$ cat src/rtl/ysyx_22051013_axi_rd_arbiter_pkg.sv
// Shared constants for the two-master AXI read arbiter: response codes,
// master indices and the arbiter FSM encoding.
package ysyx_22051013_axi_rd_arbiter_pkg;

    localparam logic [1:0] RESP_OKAY   = 2'b00;
    localparam logic [1:0] RESP_EXOKAY = 2'b01;
    localparam logic [1:0] RESP_SLVERR = 2'b10;
    localparam logic [1:0] RESP_DECERR = 2'b11;

    localparam logic IFU = 1'b0;
    localparam logic LSU = 1'b1;

    typedef enum logic [1:0] {
        ST_IDLE = 2'd0,
        ST_AR   = 2'd1,
        ST_R    = 2'd2
    } state_e;

endpackage

$ cat src/rtl/ysyx_22051013_rr_arb2.sv
// Two-request round-robin grant: a lone requester wins outright, and on a
// tie the master that was not served last wins.
module ysyx_22051013_rr_arb2
    import ysyx_22051013_axi_rd_arbiter_pkg::*;
(
    input  logic [1:0] req,
    input  logic       last_grant,
    output logic       gnt_valid,
    output logic       gnt_idx
);

    always_comb begin
        gnt_valid = |req;
        gnt_idx   = (req == 2'b11) ? ~last_grant : req[LSU];
    end

endmodule

$ cat src/rtl/ysyx_22051013_axi_rd_arbiter.sv
// Arbitrates the IFU and LSU AXI read masters onto one memory read port,
// one outstanding transaction at a time, with round-robin priority on ties.
module ysyx_22051013_axi_rd_arbiter
    import ysyx_22051013_axi_rd_arbiter_pkg::*;
#(
    parameter int ADDR_W = 64,
    parameter int DATA_W = 64
) (
    input  logic              clk,
    input  logic              rst,

    input  logic [ADDR_W-1:0] ifu_ar_addr,
    input  logic              ifu_ar_valid,
    output logic              ifu_ar_ready,
    output logic [DATA_W-1:0] ifu_r_data,
    output logic [1:0]        ifu_r_resp,
    output logic              ifu_r_valid,
    input  logic              ifu_r_ready,

    input  logic [ADDR_W-1:0] lsu_ar_addr,
    input  logic              lsu_ar_valid,
    output logic              lsu_ar_ready,
    output logic [DATA_W-1:0] lsu_r_data,
    output logic [1:0]        lsu_r_resp,
    output logic              lsu_r_valid,
    input  logic              lsu_r_ready,

    output logic [ADDR_W-1:0] mem_ar_addr,
    output logic              mem_ar_valid,
    input  logic              mem_ar_ready,
    input  logic [DATA_W-1:0] mem_r_data,
    input  logic [1:0]        mem_r_resp,
    input  logic              mem_r_valid,
    output logic              mem_r_ready
);

    state_e state_q, state_d;
    logic   grant_q, grant_d;
    logic   last_grant_q, last_grant_d;

    logic   gnt_valid, gnt_idx;

    // Signals for whichever master currently holds the grant.
    logic              ar_ready_g;
    logic              r_valid_g;
    logic              r_ready_g;
    logic [DATA_W-1:0] r_data_g;
    logic [1:0]        r_resp_g;

    ysyx_22051013_rr_arb2 u_rr_arb2 (
        .req        ({lsu_ar_valid, ifu_ar_valid}),
        .last_grant (last_grant_q),
        .gnt_valid  (gnt_valid),
        .gnt_idx    (gnt_idx)
    );

    always_comb begin
        // NOTE: every output of this block gets a default first, so no path can infer a latch.
        state_d      = state_q;
        grant_d      = grant_q;
        last_grant_d = last_grant_q;
        mem_ar_valid = 1'b0;
        mem_ar_addr  = '0;
        ar_ready_g   = 1'b0;
        r_valid_g    = 1'b0;
        r_ready_g    = 1'b0;
        r_data_g     = '0;
        r_resp_g     = RESP_OKAY;

        case (state_q)
            ST_IDLE: begin
                if (gnt_valid) begin
                    grant_d = gnt_idx;
                    state_d = ST_AR;
                end
            end
            ST_AR: begin
                mem_ar_valid = 1'b1;
                mem_ar_addr  = (grant_q == LSU) ? lsu_ar_addr : ifu_ar_addr;
                ar_ready_g   = mem_ar_ready;
                if (mem_ar_ready) state_d = ST_R;
            end
            ST_R: begin
                r_ready_g = (grant_q == LSU) ? lsu_r_ready : ifu_r_ready;
                r_valid_g = mem_r_valid;
                r_data_g  = mem_r_data;
                r_resp_g  = mem_r_resp;
                if (mem_r_valid && r_ready_g) begin
                    last_grant_d = grant_q;
                    state_d      = ST_IDLE;
                end
            end
            default: state_d = ST_IDLE;
        endcase
    end

    assign mem_r_ready  = r_ready_g;

    assign ifu_ar_ready = (grant_q == IFU) && ar_ready_g;
    assign ifu_r_valid  = (grant_q == IFU) && r_valid_g;
    assign ifu_r_data   = (grant_q == IFU) ? r_data_g : '0;
    assign ifu_r_resp   = (grant_q == IFU) ? r_resp_g : RESP_OKAY;

    assign lsu_ar_ready = (grant_q == LSU) && ar_ready_g;
    assign lsu_r_valid  = (grant_q == LSU) && r_valid_g;
    assign lsu_r_data   = (grant_q == LSU) ? r_data_g : '0;
    assign lsu_r_resp   = (grant_q == LSU) ? r_resp_g : RESP_OKAY;

    // Reset abandons any transaction in flight; last_grant = IFU lets the LSU win the first tie.
    always_ff @(posedge clk) begin
        // NOTE: state registers use non-blocking assignments so every flop samples pre-edge values.
        if (!rst) begin
            state_q      <= ST_IDLE;
            grant_q      <= IFU;
            last_grant_q <= IFU;
        end else begin
            state_q      <= state_d;
            grant_q      <= grant_d;
            last_grant_q <= last_grant_d;
        end
    end

endmodule

$ cat config.mk
export PLATFORM = asap7
export DESIGN_NAME = ysyx_22051013_axi_rd_arbiter
export DESIGN_NICKNAME = d
export VERILOG_FILES = /design/src/rtl/ysyx_22051013_axi_rd_arbiter_pkg.sv /design/src/rtl/ysyx_22051013_rr_arb2.sv /design/src/rtl/ysyx_22051013_axi_rd_arbiter.sv
export SDC_FILE = /design/constraint.sdc
export NUM_CORES = 1
export LEC_CHECK = 0
export BUFFER_PORTS_ARGS = -buffer_cell BUFx2_ASAP7_75t_R
export CORE_AREA = 1 1 12.8 13
export CORNER = TC
export DETAILED_ROUTE_END_ITERATION = 10
export DIE_AREA = 0 0 13.8 14
export PLACE_DENSITY_LB_ADDON = 0.25
export SETUP_SLACK_MARGIN = 10.0
export SLEW_MARGIN = 10
export SYNTH_ARGS = -nofsm -noshare
export SYNTH_HDL_FRONTEND = slang
export SYNTH_SLANG_ARGS = --single-unit
$ cat constraint.sdc
# times in ps, capacitances in fF
create_clock -name clk -period 300 [get_ports clk]
set_clock_uncertainty 15 [all_clocks]
set_input_delay 30 -clock clk [delete_from_list [all_inputs] [get_ports clk]]
set_output_delay 30 -clock clk [all_outputs]
set_load 0.5 [all_outputs]
==> impl_metrics.yaml, run 1 <==
timing:
  period_minus_slack_ps: 305
  slew_violations: 0
  fmax_mhz: 3280
  setup_ws_ps: -4.85
  hold_viol_final: 0
  post-route-period-util: 1.02
  setup_violations: 17
  timing.hold.ws_ps: 3.84
  relSlewSlack: 0.837
  rsz0062_at_grt: "yes"
  worstMarginPinSlew_ps: 52.2
  tns_ps: -38.7
clock_tree:
  clk_pin_slew_worst_paths_ps: 11
  cts_max_level: 1
  clock_latency_ps: 45
  root_buffer: "BUFx4"
  cts.sinks: 4
  cts_buffers: 3
  cts_buffer_depth: 2
  cts_tree: "built"
critical_path:
  r2r_end: "last_grant_q"
  cp_cell_sequence: "BUFx12f -> BUFx10 -> AND2x2 -> AO21x1 -> AND2x2 -> BUFx2"
  crit_path_end_kind: "primary output"
  crit_type: "flop to primary output"
  rr_startpoint: "grant_q"
  cpPeakStageDelay_ps: 78
  rr_worst_depth: 7
  startpoint_type: "flop"
  critical_path_peak_fanout: 7
  worstPathRequired_ps: 255
  cpMaxStageDelayCell: "DFFHQNx3"
  cp.arrival_ps: 260
  crit_path_frequent_cell: "AND2x2"
  r2r_setup_slack_ps: 42
power_and_ir_drop:
  power.density_nw_per_um2: 4650
  power.total_uw: 362
  p_leak_nw: 96.9
  ir_worst_vdd_mv: 1.09
yosys:
  ys.flop_type: "DFFHQNx1"
  post-synth-top-count-cell: "AND3x1"
  yosys.area.top_type: "AND3x1"
  synth_warnings: 1
  syn_avg_cell_area_sq_um: 0.0919
  seq_area_frac_synth: 0.0311
  synth_top_cells_by_count: "138 x AND3x1, 129 x AND2x2, 65 x AO21x1"
  syn-num-nets: 610
  synth_top_area_frac: 0.322
  synth_area_sq_um: 37.5
  synthArstFlopShare: 0
  yosys-top-cells-area: "AND3x1 32%, AND2x2 30%, AO21x1 15%"
  synth_cell_type_count: 23
  ys_seq_elements: 4
  synthCells: 408
grt:
  grt_remaining_overflow: 0
  grt_pass1_wl_um: 2800
  first_global_vias: 5442
  grt_max_degree: 44
  gr-usage-all-layers: 0.112
route:
  wire_per_inst_um: 2.18
  vias: 5646
  ant_nets: 0
  drt_first_pass_iters: 6
  drcViolationCount: 0
  first_iter_violations: 224
  drt_wl_total_um: 1950
  vias_per_cell: 6.30
finish:
  fill_cells: 696
  diodes: 0
  post-route-util: 0.558
  final_layout_size_suffix_gt1_frac: 0.734
  fin_cells: 896
  synthToLayoutAreaGrowth_pct: 108
  fin_nets: 1011
  finalInstanceArea_sq_um: 78.0
hold_path:
  min_path_cells: 3
  min_path_type: "input port to flop"
  hp-start: "mem_ar_ready"
  min_to: "state_q[1]"
status:
  status: "complete, but fails checks"
  violations: "setup timing"
floorplan:
  die_h_um: 14
  placementRows: 44
  die-area_sq_um: 193
  io_pins: 404
  die_x_um: 13.8
  coreArea_sq_um: 140
  initial_core_util: 0.268
place:
  port_buffers: 403
  place_congestion: 0.660
  dpl_cell_area_sq_um: 66.0
  dp_cells: 861
  place_ws_ps: 27.1
  hpwl_um: 1470
flow_run:
  drv_cap: 0
final cells by class:
type / count / area (sq um) / share of cell area
multi-input cells: 348 / 34.3 / 0.439
repair inverters: 2 / 0.204 / 0.00262
repair buffers: 446 / 39.0 / 0.500
flip-flops and latches: 4 / 1.20 / 0.0153
well taps: 88 / 2.57 / 0.0329
clock buffers: 4 / 0.379 / 0.00486
inverters: 4 / 0.365 / 0.00467
state kept, by name (all words and copies together), names as in the netlist:
register,flops
state_q,2
grant_q,1
last_grant_q,1
worst max-delay path by stage:
stage          startpoint               to  slack, ps  cells past startpoint
2_1_floorplan  state_q[1]  mem_ar_addr[44]         83                      5
3_3_place_gp      grant_q  mem_ar_addr[52]         27                      5
3_5_place_dp      grant_q  mem_ar_addr[53]         27                      5
4_1_cts           grant_q      mem_r_ready         -5                      6
5_1_grt           grant_q  mem_ar_addr[52]         -9                      6
6_report          grant_q  mem_ar_addr[52]         -5                      6
cell families (layout without fill, tap and decap cells):
family          Yosys count  count (layout)  synth area share
compound gates           72              72             0.173
buf+inv                  56             456             0.145
flops                     4               4            0.0311
simple gates            276             276             0.651
cells in the final DEF (no fill, tap or decap):
master / Yosys / final
AND2x2: 129 / 74
AND2x4: 2 / 56
AND2x6: 0 / 1
AND3x1: 138 / 137
AND3x4: 0 / 1
AND4x1: 1 / 1
AO21x1: 65 / 65
AO21x2: 1 / 1
AOI211x1: 1 / 1
AOI21x1: 1 / 1
BUFx10: 0 / 2
BUFx12f: 1 / 20
BUFx16f: 0 / 1
BUFx2: 29 / 304
BUFx3: 5 / 111
BUFx4: 0 / 3
BUFx4f: 3 / 3
BUFx6f: 14 / 6
DFFHQNx1: 4 / 3
DFFHQNx3: 0 / 1
INVx1: 2 / 2
INVx13: 0 / 1
INVx2: 1 / 1
INVx4: 1 / 1
INVx6: 0 / 1
NAND2x1: 2 / 2
NAND3x1: 1 / 1
NOR2x1: 2 / 2
NOR2x2: 1 / 1
OA211x2: 1 / 1
OA21x2: 3 / 3
power by group:
part           switching [mW]  internal, mW  leakage [nW]
Sequential            0.00162        0.0179          1.00
Combinational           0.118         0.196          95.5
Clock                 0.00737        0.0210         0.426
Total                   0.127         0.235          96.9
routing by layer:
layer | track usage | vias to the layer above | routed length [um]
M3 | 0.203 | 608 | 812
M5 | 0.0620 | 0 | 184
M2 | 0.209 | 2661 | 605
M6 | 0 | 0 | 0
M4 | 0.0821 | 195 | 348
M1 | - | 2182 | -
M7 | 0 | - | 0
critical path, delay by kind of cell (launching register included):
kind	cells	cell delay, ps
simple gates	2	39
flops	1	78
compound gates	1	21
buf+inv	3	74
what timing repair did:
action	CTS	global route
gates cloned	16	1
setup buffers	9	4
hold buffers	1	0
gates resized for setup	159	65
hold endpoints to repair	3	0
pin swaps	35	80
endpoints found under the setup margin	197	199
Power figures use the tool's default switching activity.
==> run 2: changes to the inputs <==
--- a/config.mk
+++ b/config.mk
@@ -6,13 +6,15 @@
 export NUM_CORES = 1
 export LEC_CHECK = 0
 export BUFFER_PORTS_ARGS = -buffer_cell BUFx2_ASAP7_75t_R
-export CORE_AREA = 1 1 12.8 13
+export CORE_AREA = 1 1 13 13.2
 export CORNER = TC
 export DETAILED_ROUTE_END_ITERATION = 10
-export DIE_AREA = 0 0 13.8 14
+export DIE_AREA = 0 0 14 14.2
 export PLACE_DENSITY_LB_ADDON = 0.25
 export SETUP_SLACK_MARGIN = 10.0
 export SLEW_MARGIN = 10
 export SYNTH_ARGS = -nofsm -noshare
 export SYNTH_HDL_FRONTEND = slang
+export SYNTH_HIERARCHICAL = 1
+export SYNTH_MINIMUM_KEEP_SIZE = 0
 export SYNTH_SLANG_ARGS = --single-unit
==> impl_metrics.yaml, run 2 <==
status:
  status: "complete, but fails checks"
  violations: "setup timing"
finish:
  finalInstanceArea_sq_um: 69.7
  synthToLayoutAreaGrowth_pct: 79.1
  largest_reg_flops: 2
  reg.largest.list: "state_q (2), grant_q (1), last_grant_q (1)"
  fin_nets: 995
  fin_cells: 880
  mostFrequentLayoutCell: "BUFx2"
  post-route-util: 0.492
  fill_cells: 826
  final_layout_size_suffix_gt1_frac: 0.806
  diodes: 0
  mostFrequentLayoutCells: "405 x BUFx2, 133 x AND2x2, 77 x AND3x1, 66 x AO21x1, 59 x AND3x2"
  top_register: "state_q"
clock_tree:
  clock_latency_ps: 45
  cts.sinks: 4
  cts_tree: "built"
  cts_max_level: 1
  cts_buffer_depth: 2
  clk_pin_slew_worst_paths_ps: 11
  root_buffer: "BUFx4"
  cts_buffers: 3
critical_path:
  crit_type: "flop to primary output"
  rr_worst_depth: 5
  r2r_setup_slack_ps: 56
  crit_path_end_kind: "primary output"
  startpoint_type: "flop"
  cp.arrival_ps: 256
  worstPathRequired_ps: 255
  critical_path_peak_fanout: 33
grt:
  grt_remaining_overflow: 0
  grt_pass1_wl_um: 2760
  grt_max_degree: 44
  first_global_vias: 5317
  gr-usage-all-layers: 0.109
yosys:
  synth_top_area_frac: 0.301
  synthCells: 409
  synth_simple_gate_area_frac: 0.644
  synth_comb_area_leader: "simple AND/OR/NAND/NOR gates"
  synthArstFlopShare: 0
  synth_top_cells_by_count: "134 x AND2x2, 77 x AND3x1, 66 x AO21x1"
  synth_cell_type_count: 22
  synth_adder_area_share: 0
  syn-num-nets: 611
  synth_warnings: 33
  syn_avg_cell_area_sq_um: 0.0952
  ys.flop_type: "DFFHQNx1"
  synth_area_sq_um: 38.9
  post-synth-top-count-cell: "AND2x2"
  synth_compound_area_frac: 0.167
  seq_area_frac_synth: 0.0300
  yosys.area.top_type: "AND2x2"
  synth_xor_area_frac: 0
  yosys-top-cells-area: "AND2x2 30%, AND3x1 17%, AND3x2 15%"
  ys_seq_elements: 4
timing:
  fmax_mhz: 3320
  rsz0062_at_grt: "yes"
  period_minus_slack_ps: 301
  relSlewSlack: 0.808
  hold_viol_final: 0
  setup_ws_ps: -0.841
  slew_violations: 0
  worstMarginPinSlew_ps: 61.3
  setup_violations: 7
  post-route-period-util: 1.00
place:
  dpl_cell_area_sq_um: 66.7
  hpwl_um: 1620
  place_ws_ps: 36.2
  place_congestion: 0.659
  port_buffers: 403
  dp_cells: 863
power_and_ir_drop:
  power_frac_comb: 0.849
  clkPwrFrac: 0.088
  p_leak_nw: 80.4
  power.density_nw_per_um2: 4580
  switching_share: 0.372
  internal_power_uw: 200
  ir_worst_vdd_mv: 1.37
  p_sw_uw: 119
  seq_power_share: 0.063
route:
  m2_length_um: 589
  highest_layer: "M5"
  ant_nets: 0
  first_iter_violations: 131
  wl_m3_um: 785
  wire_per_inst_um: 2.19
  drcViolationCount: 0
  vias_per_cell: 6.26
  drt_wl_total_um: 1920
  drt_first_pass_iters: 4
  vias: 5508
  wl_m4_um: 303
floorplan:
  coreArea_sq_um: 142
  initial_core_util: 0.275
  io_pins: 404
  placementRows: 44
  die-area_sq_um: 199
  die_x_um: 14
  die_h_um: 14.2
flow_run:
  drv_cap: 0
hold_path:
  min_path_type: "input port to flop"
  min_path_cells: 3
==> run 2: worst paths after layout <==
| check | from | end |
|---|---|---|
| setup reg to reg | grant_q | last_grant_q |
| hold reg to reg | state_q[0] | state_q[0] |
| hold / removal | rst | state_q[1] |
| setup / recovery | grant_q | lsu_r_data[30] |
==> run 2: layout make-up <==
cell class	instances	area [sq um]	area share
repair buffers	429	33.5	0.480
inverters	7	0.423	0.00606
well taps	88	2.57	0.0368
multi-input cells	348	31.6	0.454
clock buffers	4	0.379	0.00544
flip-flops and latches	4	1.22	0.0176
==> run 2: what timing repair did <==
item	in CTS	in global routing
hold buffers	1	0
gates resized for setup	34	0
gates cloned	7	0
endpoints found under the hold margin	2	0
setup endpoints to repair	160	133
setup buffers	5	0
==> run 2: power by group through the flow <==
| stage | clock network [mW] | logic [mW] | registers [mW] |
|---|---|---|---|
| 2_1_floorplan | 0 | 0.171 | 0.0196 |
| 3_3_place_gp | 0 | 0.244 | 0.0209 |
| 3_5_place_dp | 0 | 0.247 | 0.0210 |
| 4_1_cts | 0.0284 | 0.273 | 0.0200 |
| 5_1_grt | 0.0293 | 0.284 | 0.0201 |
| 6_report | 0.0280 | 0.271 | 0.0200 |
==> run 2: cell families after synthesis <==
family / after synthesis
simple gates: 276
flops: 4
compound gates: 72
buf+inv: 57
==> run 2: worst max-delay path, stage by stage (launching register included) <==
cell and delay (ps):
DFFHQNx3 73, BUFx6f 31, INVx6 17, BUFx10 33, AND3x2 33, BUFx2 18
==> run 2: per-layer routing <==
layer / track usage / vias up
M5: 0.0628 / 0
M1: - / 2146
M2: 0.203 / 2537
M6: 0 / 0
M4: 0.0706 / 275
M7: 0 / -
M3: 0.201 / 550
==> run 2: metrics by stage <==
stage,total power [mW],setup TNS (ps),hold WS [ps]
floorplan,0.190,0,17.6
detailed placement,0.268,0,41.5
CTS,0.321,0,8.81
global placement,0.265,0,40.3
global route,0.334,-529,8.93
finish,0.319,-3.93,8.67
==> run 3: changes to the inputs <==
--- a/config.mk
+++ b/config.mk
@@ -10,7 +10,7 @@
 export CORNER = TC
 export DETAILED_ROUTE_END_ITERATION = 10
 export DIE_AREA = 0 0 14 14.2
-export PLACE_DENSITY_LB_ADDON = 0.25
+export PLACE_DENSITY_LB_ADDON = 0.3
 export SETUP_SLACK_MARGIN = 10.0
 export SLEW_MARGIN = 10
 export SYNTH_ARGS = -nofsm -noshare
==> impl_metrics.yaml, run 3 (synthesis results as in run 2) <==
status:
  status: "complete, but fails checks"
  violations: "setup timing"
grt:
  grt_pass1_wl_um: 2600
  first_global_vias: 5015
  grt_remaining_overflow: 0
  grt_max_degree: 55
  gr-usage-all-layers: 0.101
route:
  vias_per_cell: 6.20
  first_iter_violations: 142
  drt_first_pass_iters: 4
  wire_per_inst_um: 2.10
  drcViolationCount: 0
  vias: 5488
  drt_wl_total_um: 1860
  ant_nets: 0
finish:
  final_layout_size_suffix_gt1_frac: 0.806
  largest_reg_flops: 2
  diodes: 0
  reg.largest.list: "state_q (2), grant_q (1), last_grant_q (1)"
  fin_cells: 885
  mostFrequentLayoutCell: "BUFx2"
  top_register: "state_q"
  synthToLayoutAreaGrowth_pct: 86.6
  fin_nets: 1000
  mostFrequentLayoutCells: "370 x BUFx2, 128 x AND2x2, 77 x AND3x1, 66 x AO21x1, 58 x AND3x2"
  finalInstanceArea_sq_um: 72.6
  post-route-util: 0.512
power_and_ir_drop:
  power.density_nw_per_um2: 4660
  ir_worst_vdd_mv: 1.25
  p_leak_nw: 87.8
critical_path:
  cp_cell_sequence: "BUFx12f -> BUFx12f -> BUFx16f -> AND2x4 -> BUFx6f"
  critPathBufInv: 4
  startpoint_type: "flop"
  cpMaxStageDelayCell: "DFFHQNx3"
  r2r_setup_slack_ps: 65
  crit_path_end_kind: "primary output"
  critical_path_peak_fanout: 50
  rr_startpoint: "grant_q"
  r2r_end: "last_grant_q"
  cpLargestDelayFamily: "buffers and inverters"
  crit_path_frequent_cell: "BUFx12f"
  worstPathRequired_ps: 255
  crit_cells: 5
  crit_type: "flop to primary output"
  cp.arrival_ps: 256
  cpPeakStageDelay_ps: 73
  rr_worst_depth: 6
hold_path:
  min_path_type: "input port to flop"
  hp-start: "rst"
  min_to: "state_q[1]"
  min_path_cells: 3
clock_tree:
  clk_pin_slew_worst_paths_ps: 11
  cts_buffers: 3
  root_buffer: "BUFx4"
  cts_tree: "built"
  cts_max_level: 1
  cts.sinks: 4
  clock_latency_ps: 45
  cts_buffer_depth: 2
place:
  port_buffers: 403
  place_congestion: 0.584
  hpwl_um: 1510
  dp_cells: 865
  dpl_cell_area_sq_um: 67.2
timing:
  setup_violations: 1
  hold_viol_final: 0
  fmax_mhz: 3320
  rsz0062_at_grt: "yes"
  slew_violations: 0
  worstMarginPinSlew_ps: 59.3
  period_minus_slack_ps: 301
  post-route-period-util: 1.00
  relSlewSlack: 0.815
  setup_ws_ps: -1.37
floorplan:
  die_x_um: 14
  placementRows: 44
  die-area_sq_um: 199
  coreArea_sq_um: 142
  die_h_um: 14.2
  io_pins: 404
  initial_core_util: 0.275
flow_run:
  drv_cap: 0
run 3: power breakdown:
| group | switching, mW | internal (mW) | total [mW] |
|---|---|---|---|
| sequential | 0.00141 | 0.0181 | 0.0195 |
| clock | 0.00721 | 0.0210 | 0.0282 |
| combinational | 0.115 | 0.176 | 0.291 |
run 3: per-layer routing:
metal,vias up,wire length [um],track usage
M5,2,239,0.0635
M3,559,753,0.176
M1,2156,-,-
M7,-,0,0
M2,2492,589,0.202
M6,0,0,0
M4,279,273,0.0603
run 3: layout make-up:
type	count	area, sq um
Fill cell	819	69.1
Inverter	7	0.496
Clock buffer	4	0.379
Tap cell	88	2.57
Sequential cell	4	1.20
Multi-Input combinational cell	348	32.1
Timing Repair Buffer	434	35.9
run 3: worst max-delay path by stage:
stage                     startpoint         endpoint  slack [ps]
after floorplan           state_q[0]  mem_ar_addr[14]          76
after global placement       grant_q     ifu_ar_ready          38
after detailed placement  state_q[1]   lsu_r_data[48]          36
after CTS                    grant_q      mem_r_ready           4
after global routing         grant_q  mem_ar_addr[63]          -2
final                        grant_q     ifu_ar_ready          -1
run 3: per-stage QoR:
stage | setup slack, ps | total power [mW] | hold slack, ps | setup TNS [ps]
6_report | -1.37 | 0.339 | 10.2 | -1.37
5_1_grt | -1.74 | 0.353 | 11.2 | -19.0
4_1_cts | 4.35 | 0.324 | 9.67 | 0
3_5_place_dp | 36.4 | 0.271 | 40.9 | 0
3_3_place_gp | 38.0 | 0.271 | 40.8 | 0
2_1_floorplan | 75.6 | 0.190 | 17.6 | 0
run 3: worst min-delay path: cells and delay by family:
| family | cells | cell delay (ps) |
|---|---|---|
| buffers and inverters | 2 | 35 |
| AO/OA/AOI/OAI | 1 | 17 |
run 3: what timing repair did:
action,CTS,global route
hold buffers,1,0
gates cloned,5,4
hold endpoints to repair,2,0
setup buffers,6,1
setup endpoints to repair,200,197
resized for setup,30,58
pin swaps,0,23
